File: config.mk
export PLATFORM = ihp-sg13g2
export DESIGN_NAME = ysyx_23060072_wb_arbiter_flat
export DESIGN_NICKNAME = d
export VERILOG_FILES = /design/src/rtl/ysyx_23060072_wb_arbiter_if.sv /design/src/rtl/ysyx_23060072_wb_arbiter.sv /design/src/flat_wrapper.sv
export SDC_FILE = /design/constraint.sdc
export NUM_CORES = 1
export LEC_CHECK = 0
export ABC_AREA = 0
export BUFFER_PORTS_ARGS = -buffer_cell sg13g2_buf_2
export CAP_MARGIN = 25
export CORE_MARGIN = 35
export CORE_UTILIZATION = 45
export CTS_CLUSTER_SIZE = 6
export DETAILED_ROUTE_END_ITERATION = 7
export PLACE_DENSITY = 0.8
export SETUP_SLACK_MARGIN = 0.3
export SLEW_MARGIN = 30
export SYNTH_ARGS = -nofsm -noshare
export SYNTH_HDL_FRONTEND = slang
export SYNTH_SLANG_ARGS = --single-unit
File: constraint.sdc
create_clock -name clk -period 1.93 [get_ports clk]
set_input_delay 0.386 -clock clk [delete_from_list [all_inputs] [get_ports clk]]
set_output_delay 0.386 -clock clk [all_outputs]
set_load 0.01 [all_outputs]
File: src/rtl/ysyx_23060072_wb_arbiter_if.sv
// Writeback arbitration bus: four producer request lanes in, one registered
// register-file write port (plus source/error side-band) out.
interface ysyx_23060072_wb_arbiter_if;
  localparam int unsigned N_REQ  = 4;
  localparam int unsigned ADDR_W = 5;
  localparam int unsigned DATA_W = 32;
  localparam int unsigned SRC_W  = 2;

  logic [N_REQ-1:0]        req_valid_i;
  logic [N_REQ-1:0]        req_ready_o;
  logic [N_REQ*ADDR_W-1:0] req_addr_i;
  logic [N_REQ*DATA_W-1:0] req_data_i;
  logic                    wb_flag_o;
  logic [ADDR_W-1:0]       wb_addr_o;
  logic [DATA_W-1:0]       wb_data_o;
  logic [SRC_W-1:0]        wb_src_o;
  logic                    wb_err_o;

  // Producer side: drives requests, observes grants and the write port
  modport master (
    output req_valid_i, req_addr_i, req_data_i,
    input  req_ready_o, wb_flag_o, wb_addr_o, wb_data_o, wb_src_o, wb_err_o
  );

  // Arbiter side
  modport slave (
    input  req_valid_i, req_addr_i, req_data_i,
    output req_ready_o, wb_flag_o, wb_addr_o, wb_data_o, wb_src_o, wb_err_o
  );
endinterface

File: src/rtl/ysyx_23060072_wb_arbiter.sv
// Register-file write-port arbiter: fixed priority (CSR > LSU > MDU > ALU)
// with starvation promotion, registered writeback, x0 / RV32E address filtering.
module ysyx_23060072_wb_arbiter #(
  parameter int unsigned STARVE_LIMIT = 4,
  parameter int unsigned CNT_W        = 3
) (
  input logic                        clk,
  input logic                        rst_n,
  ysyx_23060072_wb_arbiter_if.slave  bus
);
  localparam int unsigned N_REQ  = 4;
  localparam int unsigned ADDR_W = 5;
  localparam int unsigned DATA_W = 32;
  localparam int unsigned SRC_W  = 2;

  logic [CNT_W-1:0]  cnt [N_REQ];
  logic [N_REQ-1:0]  urgent;
  logic [N_REQ-1:0]  grant;
  logic [SRC_W-1:0]  gnt_idx;
  logic              gnt_any;
  logic [ADDR_W-1:0] sel_addr;
  logic [DATA_W-1:0] sel_data;

  logic              wb_flag_q;
  logic [ADDR_W-1:0] wb_addr_q;
  logic [DATA_W-1:0] wb_data_q;
  logic [SRC_W-1:0]  wb_src_q;
  logic              wb_err_q;

  // A requester is urgent once its stall counter has saturated
  always_comb begin
    urgent = '0;
    for (int i = 0; i < int'(N_REQ); i++) begin
      urgent[i] = bus.req_valid_i[i] & (cnt[i] == CNT_W'(STARVE_LIMIT));
    end
  end

  // Lowest-index urgent requester wins; otherwise lowest-index valid one.
  // Scanning downward lets the lowest index overwrite earlier picks.
  always_comb begin
    grant   = '0;
    gnt_idx = '0;
    gnt_any = 1'b0;
    for (int i = int'(N_REQ) - 1; i >= 0; i--) begin
      if (bus.req_valid_i[i]) begin
        grant    = '0;
        grant[i] = 1'b1;
        gnt_idx  = SRC_W'(i);
        gnt_any  = 1'b1;
      end
    end
    if (|urgent) begin
      for (int i = int'(N_REQ) - 1; i >= 0; i--) begin
        if (urgent[i]) begin
          grant    = '0;
          grant[i] = 1'b1;
          gnt_idx  = SRC_W'(i);
        end
      end
    end
  end

  assign sel_addr = bus.req_addr_i[gnt_idx*ADDR_W +: ADDR_W];
  assign sel_data = bus.req_data_i[gnt_idx*DATA_W +: DATA_W];

  assign bus.req_ready_o = grant;

  // Stall counters: clear when idle or served, count up to the limit otherwise
  always_ff @(posedge clk or negedge rst_n) begin
    if (!rst_n) begin
      for (int i = 0; i < int'(N_REQ); i++) cnt[i] <= '0;
    end else begin
      for (int i = 0; i < int'(N_REQ); i++) begin
        if (!bus.req_valid_i[i] || grant[i]) begin
          cnt[i] <= '0;
        end else if (cnt[i] != CNT_W'(STARVE_LIMIT)) begin
          cnt[i] <= cnt[i] + 1'b1;
        end
      end
    end
  end

  // Writeback register: x0 is swallowed silently, x16..x31 raise an error pulse
  always_ff @(posedge clk or negedge rst_n) begin
    if (!rst_n) begin
      wb_flag_q <= 1'b0;
      wb_addr_q <= '0;
      wb_data_q <= '0;
      wb_src_q  <= '0;
      wb_err_q  <= 1'b0;
    end else if (gnt_any) begin
      wb_flag_q <= (sel_addr != '0) && !sel_addr[ADDR_W-1];
      wb_addr_q <= sel_addr;
      wb_data_q <= sel_data;
      wb_src_q  <= gnt_idx;
      wb_err_q  <= sel_addr[ADDR_W-1];
    end else begin
      wb_flag_q <= 1'b0;
      wb_err_q  <= 1'b0;
    end
  end

  assign bus.wb_flag_o = wb_flag_q;
  assign bus.wb_addr_o = wb_addr_q;
  assign bus.wb_data_o = wb_data_q;
  assign bus.wb_src_o  = wb_src_q;
  assign bus.wb_err_o  = wb_err_q;
endmodule

File: src/flat_wrapper.sv
// flat-port wrapper written by rule: the top's interface ports become plain ports
module ysyx_23060072_wb_arbiter_flat 
#(
  parameter int unsigned STARVE_LIMIT = 4,
  parameter int unsigned CNT_W        = 3
)
  (clk, rst_n, bus_req_valid_i, bus_req_addr_i, bus_req_data_i, bus_req_ready_o, bus_wb_flag_o, bus_wb_addr_o, bus_wb_data_o, bus_wb_src_o, bus_wb_err_o);
  ysyx_23060072_wb_arbiter_if bus_i ();
  input logic clk;
  input logic rst_n;
  input wire logic [$bits(bus_i.req_valid_i)-1:0] bus_req_valid_i;
  input wire logic [$bits(bus_i.req_addr_i)-1:0] bus_req_addr_i;
  input wire logic [$bits(bus_i.req_data_i)-1:0] bus_req_data_i;
  output wire logic [$bits(bus_i.req_ready_o)-1:0] bus_req_ready_o;
  output wire logic [$bits(bus_i.wb_flag_o)-1:0] bus_wb_flag_o;
  output wire logic [$bits(bus_i.wb_addr_o)-1:0] bus_wb_addr_o;
  output wire logic [$bits(bus_i.wb_data_o)-1:0] bus_wb_data_o;
  output wire logic [$bits(bus_i.wb_src_o)-1:0] bus_wb_src_o;
  output wire logic [$bits(bus_i.wb_err_o)-1:0] bus_wb_err_o;
  assign bus_i.req_valid_i = bus_req_valid_i;
  assign bus_i.req_addr_i = bus_req_addr_i;
  assign bus_i.req_data_i = bus_req_data_i;
  assign bus_req_ready_o = bus_i.req_ready_o;
  assign bus_wb_flag_o = bus_i.wb_flag_o;
  assign bus_wb_addr_o = bus_i.wb_addr_o;
  assign bus_wb_data_o = bus_i.wb_data_o;
  assign bus_wb_src_o = bus_i.wb_src_o;
  assign bus_wb_err_o = bus_i.wb_err_o;
  ysyx_23060072_wb_arbiter #(.STARVE_LIMIT(STARVE_LIMIT), .CNT_W(CNT_W)) u_core (.clk(clk), .rst_n(rst_n), .bus(bus_i));
endmodule
==> results.tsv, run 1 <==
metric	value	unit
status	completed	
grt_max_degree	9	
drv_slew	0	
dieArea	0.0333	mm²
ir_drop	7020	µV
syn_avg_cell_area	24.0	µm²
via_per_inst	5.84	
fp.dieH	182	µm
rrSetupSlack	0.34	ns
fin_crit	1.61	ns
filler_cell_count	570	
dp.cells	457	
cp_slowest_stage_delay	0.25	ns
p_per_area	347	mW/mm²
well_tap_count	0	
ys_seq_elements	53	
drc_errors	0	
worst_pin_slew	0.353	ns
leakage	314	nW
drive_above_1_share	48.3	%
die_w	182	µm
worst_setup_path_end_kind	flip-flop	
vias	2801	
path_cells	buf_2, nor2b_1, a22oi_1, a221oi_1, buf_2, buf_2, mux4_1, mux2_1	
pin_count	199	
clock_sinks	53	
max_cap_viol_count	0	
r2r-end	u_core.bus.wb_data_o[10]	
final-seq-area	0.00260	mm²
ant_nets	0	
gp_congestion	0.616	
reg2reg_from	u_core.cnt[5]	
crit_required	2.05	ns
final_nets	633	
dp_hpwl	17000	µm
drt-initial-drc-count	118	
max_freq	622	MHz
syn_area	0.00569	mm²
slew_headroom	85.9	%
htreeDepth	3	
overflow	0	
arrival	1.73	ns
core-area	0.0119	mm²
path_max_fanout	8	
port_buffers	198	
mostFrequentLayoutCell	buf_2	
mostFrequentLayoutCells	212 x buf_2, 53 x dfrbpq_1, 44 x mux2_1	
clockBufferDepth	2	
yosysSeqAreaShare	45.7	%
first_global_vias	2888	
clkLatencyLatePin	0.24	ns
instances_no_fill	480	
fin_total_pwr	2.71	mW
crit_path_end	u_core.bus.wb_data_o[10]	
grtUsageTotal	7.33	%
grt_pass1_wl	25400	µm
rows	28	
initial_core_util	47.8	%
ys_warn_count	1	
antenna_found_initial	0	
startpoint	bus_req_valid_i[2]	
setup_viol	0	
multiInputGateArea	0.00284	mm²
cts_hold_buf	0	
drt-wirelength-per-cell	39.7	µm
cts_tree	built	
diodes	0	
path_clk_slew	0.05	ns
hold-path-cell-count	2	
period_share	83.3	%
cp-start-kind	input port	
rr_worst_depth	7	
hp-class	reg2reg	
clockRootBuffer	buf_4	
cts_buffers	9	
syn_to_final_growth	37.1	%
rsz0062_at_grt	no	
syn_inst	237	
yosysUniqueCellTypes	28	
hold_viol_final	0	
crit_slowest_cell	a221oi_1	
final.setup_skew	0.00586	ns
wl	19000	µm
crit_top_cell	buf_2	
drv_fanout	0	
crit_type	in2reg	
synth_nets	391	
firstDrtPassIters	4	
[metal layers]
layer | vias to the layer above | track usage, % | wire length (µm)
Metal1 | 1446 | - | -
Metal2 | 1275 | 18.3 | 10000
Metal3 | 80 | 11.1 | 8040
Metal4 | 0 | 0.687 | 962
Metal5 | - | 0 | 0
[synth_stat cells (all sizes together)]
cell type  count  share of area [%]
a21o           4               0.89
a21oi          4               0.64
a221oi         2               0.51
a22oi         10                1.9
and2           4               0.64
buf           14                4.3
dfrbpq        53                 46
inv            3               0.29
mux2          44                 14
mux4          29                 19
nand2         22                2.9
nand2b         2               0.32
nand3          1               0.16
nor2          13                1.7
nor2b         12                2.1
nor3           5               0.80
nor4           4                1.1
o21ai          2               0.32
or4            1               0.26
xnor2          6                1.5
xor2           2               0.51
[cell families (layout without fill, tap and decap cells)]
logic type             Yosys count  count (layout)  synth area share, %
flip-flops                      53              53                 45.7
buffers and inverters           17             260                 4.60
AO/OA/AOI/OAI                   22              22                 4.27
AND/OR/NAND/NOR                 64              64                 9.96
multiplexers                    73              73                 33.5
XOR/XNOR                         8               8                 2.04
[how the worst min path moves through the flow]
stage                        startpoint                       end  slack [ns]
5_1_grt        u_core.bus.wb_data_o[22]  u_core.bus.wb_data_o[22]        0.31
2_1_floorplan             u_core.cnt[0]             u_core.cnt[0]        0.27
4_1_cts        u_core.bus.wb_data_o[27]  u_core.bus.wb_data_o[27]        0.29
6_report       u_core.bus.wb_data_o[27]  u_core.bus.wb_data_o[27]        0.29
3_5_place_dp   u_core.bus.wb_data_o[22]  u_core.bus.wb_data_o[22]        0.28
3_3_place_gp   u_core.bus.wb_data_o[24]  u_core.bus.wb_data_o[24]        0.27
[worst max-delay path: cells and delay by family]
family                 cells  cell delay (ns)
AOI/OAI and AO/OA          2             0.43
muxes                      2             0.30
and+or+nand+nor            1             0.14
buffers and inverters      3             0.47
[through the flow]
stage                     TNS (ns)  hold slack [ns]  setup WS [ns]  utilization, %  area [µm²]
final                            0            0.286          0.322            65.6        7800
after global placement           0            0.269          0.100            63.3        7530
after CTS                        0            0.291          0.300            64.6        7680
after global routing             0            0.310          0.231            65.6        7800
after detailed placement   -0.0122            0.278        -0.0122            63.3        7530
after floorplan                  0            0.275          0.424               -        5690
[what timing repair did]
item | in CTS | in global routing
setup endpoints to repair | 7 | 33
setup buffers | 0 | 11
resized for setup | 1 | 9
pin swaps | 0 | 3
[report_power, final]
part / total (mW) / internal [mW] / switching [mW]
Clock: 0.400 / 0.176 / 0.224
Combinational: 0.619 / 0.372 / 0.247
Sequential: 1.69 / 1.63 / 0.0504
Total: 2.71 / 2.18 / 0.521
[area by class of cell]
type                            count  area share (%)
Clock buffer                        9            1.68
Clock inverter                      3           0.209
Inverter                            3           0.209
Multi-Input combinational cell    167            36.4
Sequential cell                    53            33.3
Timing Repair Buffer              245            28.2
[sequential cells by signal, indices dropped and copies added (netlist names)]
register	flops
u_core.bus.wb_data_o	32
u_core.bus.wb_src_o	2
u_core.bus.wb_addr_o	5
u_core.bus.wb_flag_o	1
u_core.bus.wb_err_o	1
u_core.cnt	12
Note: power is estimated with default switching activity, not from simulation.
==> inputs of run 2 (changes only) <==
CORE_UTILIZATION = 42   (was 45)
PLACE_DENSITY = 0.78   (was 0.8)
clock period = 1.4 ns   (was 1.93 ns; I/O delays follow)
==> run 2 against run 1 <==
The run now ends with setup timing unresolved. Final cell count is 7.3% higher. Combinational power is 63% higher. Worst setup slack worse by 0.38 ns. First-iteration DRC count is 18% lower. Power is 44% higher. Design area is 9.9% higher. Utilization is 0.54 points lower. Worst hold slack worse by 0.048 ns. Critical path depth stayed put. Largest power group unchanged.
==> results.tsv, run 2 (synthesis gave the netlist of run 1 again) <==
metric	value	unit
status	finished, violations left	
violations	setup timing	
mostFrequentLayoutCell	buf_2	
final.setup_skew	0.00522	ns
grt_pass1_wl	26000	µm
port_buffers	198	
pin_count	199	
cp-start-kind	flip-flop	
final_util	65.1	%
period_share	104	%
dp_hpwl	16900	µm
vias	2860	
crit_top_cell	buf_8	
path_max_fanout	8	
drv_slew	0	
slew_headroom	90.9	%
leakage	362	nW
rows	30	
layout_setup_ws	-0.0588	ns
core-area	0.0132	mm²
die_w	186	µm
max_freq	686	MHz
filler_cell_count	628	
first_global_vias	3199	
fin_crit	1.46	ns
worst_pin_slew	0.229	ns
ant_nets	0	
cts_tree	built	
diodes	0	
crit_type	reg2reg	
cts_buffers	9	
hold-path-cell-count	3	
rsz0062_at_grt	yes	
dieArea	0.0347	mm²
clockBufferDepth	2	
r2r-end	u_core.bus.wb_data_o[1]	
rrSetupSlack	-0.06	ns
antenna_found_initial	0	
overflow	0	
drt-wirelength-per-cell	37.7	µm
cp_slowest_stage_delay	0.23	ns
fin_total_pwr	3.90	mW
crit_family	multiplexers	
htreeDepth	3	
syn_to_final_growth	50.7	%
fp.dieH	186	µm
clockRootBuffer	buf_4	
worst_setup_path_end_kind	flip-flop	
well_tap_count	0	
timing.hold.ws	0.238	ns
rr_worst_depth	8	
path_buf_inv	3	
hold_viol_final	0	
mostFrequentLayoutCells	204 x buf_2, 53 x buf_1, 48 x dfrbpq_1	
firstDrtPassIters	4	
via_per_inst	5.55	
grtUsageTotal	7.22	%
grt_max_degree	9	
reg2reg_from	u_core.cnt[8]	
hp-class	in2reg	
gp_congestion	0.648	
setup_viol	23	
largest_register_ffs	32	
drv_fanout	0	
cts_hold_buf	0	
drc_errors	0	
crit_required	1.52	ns
crit_slowest_cell	a221oi_1	
max_cap_viol_count	0	
hold_end	u_core.cnt[0]	
clock_sinks	53	
drt-initial-drc-count	97	
drive_above_1_share	51.1	%
hold_start	bus_req_valid_i[3]	
p_per_area	455	mW/mm²
clkLatencyLatePin	0.23	ns
wl	19400	µm
path_clk_slew	0.05	ns
ir_drop	4380	µV
initial_core_util	43.2	%
arrival	1.58	ns
final_nets	668	
path_cells	nor2b_2, a21oi_2, a221oi_1, buf_8, buf_1, buf_8, mux4_1, mux2_1	
run 2: changes by cell type in the layout (fill, tap and decap cells not counted), sizes merged:
cell and change:
buf +35
run 2: layout make-up:
cell class | count | area, µm² | area share [%]
Inverter | 3 | 18.1 | 0.212
Sequential cell | 53 | 2610 | 30.4
Clock buffer | 9 | 131 | 1.52
Multi-Input combinational cell | 167 | 2910 | 33.9
Timing Repair Buffer | 280 | 2890 | 33.7
Clock inverter | 3 | 16.3 | 0.191
run 2: where the power goes:
group / switching, mW / internal [mW]
logic: 0.381 / 0.630
clock network: 0.324 / 0.244
registers: 0.0633 / 2.25
total: 0.768 / 3.13
run 2: worst register-to-register path, delay by kind of cell, from the launching register on:
kind	cells	stage delay [ns]
buf+inv	3	0.34
flops	1	0.19
simple gates	1	0.15
mux	2	0.36
compound gates	2	0.31
run 2: repair_timing:
action / 4_1_cts / 5_1_grt
setup endpoints to repair: 46 / 49
gates resized for setup: 25 / 13
endpoints found under the hold margin: 0 / 0
pin swaps: 13 / 13
setup buffers: 12 / 5
run 2: worst max path at each step:
stage | endpoint | cells after the start | slack, ns | from
after floorplan | u_core.bus.wb_flag_o | 7 | 0.03 | bus_req_valid_i[1]
after global placement | u_core.bus.wb_flag_o | 9 | -0.20 | bus_req_valid_i[1]
after detailed placement | u_core.bus.wb_flag_o | 9 | -0.21 | bus_req_valid_i[1]
after CTS | u_core.bus.wb_flag_o | 8 | -0.06 | u_core.cnt[8]
after global routing | u_core.bus.wb_data_o[1] | 8 | -0.13 | u_core.cnt[8]
final | u_core.bus.wb_data_o[1] | 8 | -0.06 | u_core.cnt[8]
run 2: metal layers:
layer	part of all wire, %	wire, µm	vias up	GRT usage [%]
Metal1	-	-	1523	-
Metal2	51	9920	1306	16.3
Metal3	48	9380	31	12.9
Metal4	0.68	132	0	0
Metal5	0	0	-	0
run 2: per-stage QoR:
| step | setup WS [ns] | cell area [µm²] | std cells | TNS, ns |
|---|---|---|---|---|
| detailed placement | -0.215 | 8060 | 486 | -6.21 |
| CTS | -0.0595 | 8470 | 510 | -0.686 |
| floorplan | 0.0282 | 5720 | 237 | 0 |
| global placement | -0.197 | 8060 | 486 | -5.59 |
| global route | -0.130 | 8570 | 515 | -2.96 |
| finish | -0.0588 | 8570 | 515 | -0.484 |
==> inputs of run 3 (changes only) <==
CORE_MARGIN = 24   (was 35)
==> run 3 against run 2 <==
The flow still finishes with violations (setup timing). Combinational power is essentially flat. Design area shrank 1.1%. Via count shrank 1.9%. Final cell count shrank 1.6%. Sequential power is essentially flat. Non-clock buffer count shrank 8. Register-to-register slack gained 0.02 ns. Clock skew shrank 0.0015 ns. Wire length shrank 14%. Worst hold slack lost 0.0038 ns. Largest cell class unchanged.
==> results.tsv, run 3 (synthesis gave the netlist of run 1 again) <==
metric	value	unit
drt-initial-drc-count	118	
worst_pin_slew	0.236	ns
antenna_found_initial	0	
preCtsSetupSlack	-0.220	ns
ir_drop	4740	µV
first_global_vias	3189	
grt_max_degree	9	
worst_setup_path_end_kind	flip-flop	
dp.cells	485	
drv_fanout	0	
crit_required	1.53	ns
setup_tns	-0.424	ns
drt-wirelength-per-cell	33.1	µm
multiInputGateArea	0.00290	mm²
final.setup_skew	0.00376	ns
cp-start-kind	flip-flop	
fin_crit	1.44	ns
cts_tree	built	
path_clk_slew	0.05	ns
status	finished, violations left	
reg2reg_from	u_core.cnt[8]	
firstDrtPassIters	4	
slew_headroom	90.6	%
max_cap_viol_count	0	
clockRootBuffer	buf_4	
fp.dieH	164	µm
drive_above_1_share	51.3	%
timing.hold.ws	0.234	ns
max_freq	695	MHz
violations	setup timing	
setup_viol	22	
path_max_fanout	8	
rsz0062_at_grt	yes	
leakage	370	nW
instances_no_fill	507	
startpoint	u_core.cnt[8]	
mostFrequentLayoutCells	210 x buf_2, 50 x dfrbpq_1, 44 x mux2_1, 44 x buf_1, 29 x mux4_1	
syn_to_final_growth	49.0	%
diodes	0	
clockBufferDepth	2	
dp_hpwl	14400	µm
clkLatencyLatePin	0.24	ns
cts_buffers	9	
well_tap_count	0	
core-area	0.0132	mm²
htreeDepth	3	
final_nets	660	
finalInstanceArea	0.00847	mm²
die_w	164	µm
p_per_area	456	mW/mm²
mostFrequentLayoutCell	buf_2	
final-seq-area	0.00260	mm²
period_share	103	%
fin_total_pwr	3.86	mW
dpl_cell_area	0.00795	mm²
hp-class	in2reg	
gp_congestion	0.629	
filler_cell_count	628	
largest_register_ffs	32	
vias	2805	
grt_pass1_wl	23600	µm
ant_nets	0	
wl	16800	µm
final_util	64.3	%
hold_viol_final	0	
hold_start	bus_req_valid_i[3]	
drv_slew	0	
initial_core_util	43.2	%
layout_setup_ws	-0.0395	ns
rows	30	
arrival	1.57	ns
crit_type	reg2reg	
pin_count	199	
dieArea	0.0270	mm²
cts_hold_buf	0	
clock_sinks	53	
overflow	0	
port_buffers	198	
grtUsageTotal	8.20	%
drc_errors	0	
via_per_inst	5.53	
[run 3: cell count changes in the layout (fill, tap and decap cells not counted), sizes merged]
cell / previous run / this run
buf: 289 / 281
[run 3: worst max-delay path, stage by stage (launching register included)]
cell	delay [ns]
dfrbpq_2	0.20
nor2b_2	0.14
a21oi_2	0.08
a221oi_1	0.22
buf_8	0.17
buf_16	0.09
mux4_1	0.24
buf_1	0.08
mux2_1	0.10
[run 3: layout make-up]
| cell class | instances | area share [%] |
|---|---|---|
| flip-flops and latches | 53 | 30.7 |
| multi-input cells | 167 | 34.2 |
| clock inverters | 3 | 0.193 |
| repair buffers | 272 | 33.1 |
| inverters | 3 | 0.193 |
| clock buffers | 9 | 1.54 |
[run 3: routing by layer]
| layer | GRT usage, % | routed length (µm) |
|---|---|---|
| Metal2 | 19.3 | 8540 |
| Metal3 | 14.0 | 7950 |
| Metal4 | 0 | 290 |
| Metal5 | 0 | 0 |
[run 3: final timing paths]
kind                                            end  cells after the start  slack, ns
max                         u_core.bus.wb_addr_o[1]                      8      -0.04
min                                   u_core.cnt[0]                      3       0.23
max reg2reg                 u_core.bus.wb_addr_o[1]                      8      -0.04
min reg2reg                 u_core.bus.wb_data_o[0]                      2       0.29
max in group asynchronous             u_core.cnt[7]                      3       0.76
min in group asynchronous  u_core.bus.wb_data_o[19]                      2       0.43
[run 3: what timing repair did]
| action | in CTS | in global routing |
|---|---|---|
| setup buffers | 7 | 3 |
| endpoints found under the setup margin | 45 | 54 |
| gates resized for setup | 24 | 16 |
| pin swaps | 10 | 18 |
[run 3: report_power, final]
group / switching (mW) / internal [mW] / total [mW]
Combinational: 0.367 / 0.617 / 0.984
Clock: 0.316 / 0.243 / 0.560
Sequential: 0.0630 / 2.25 / 2.32
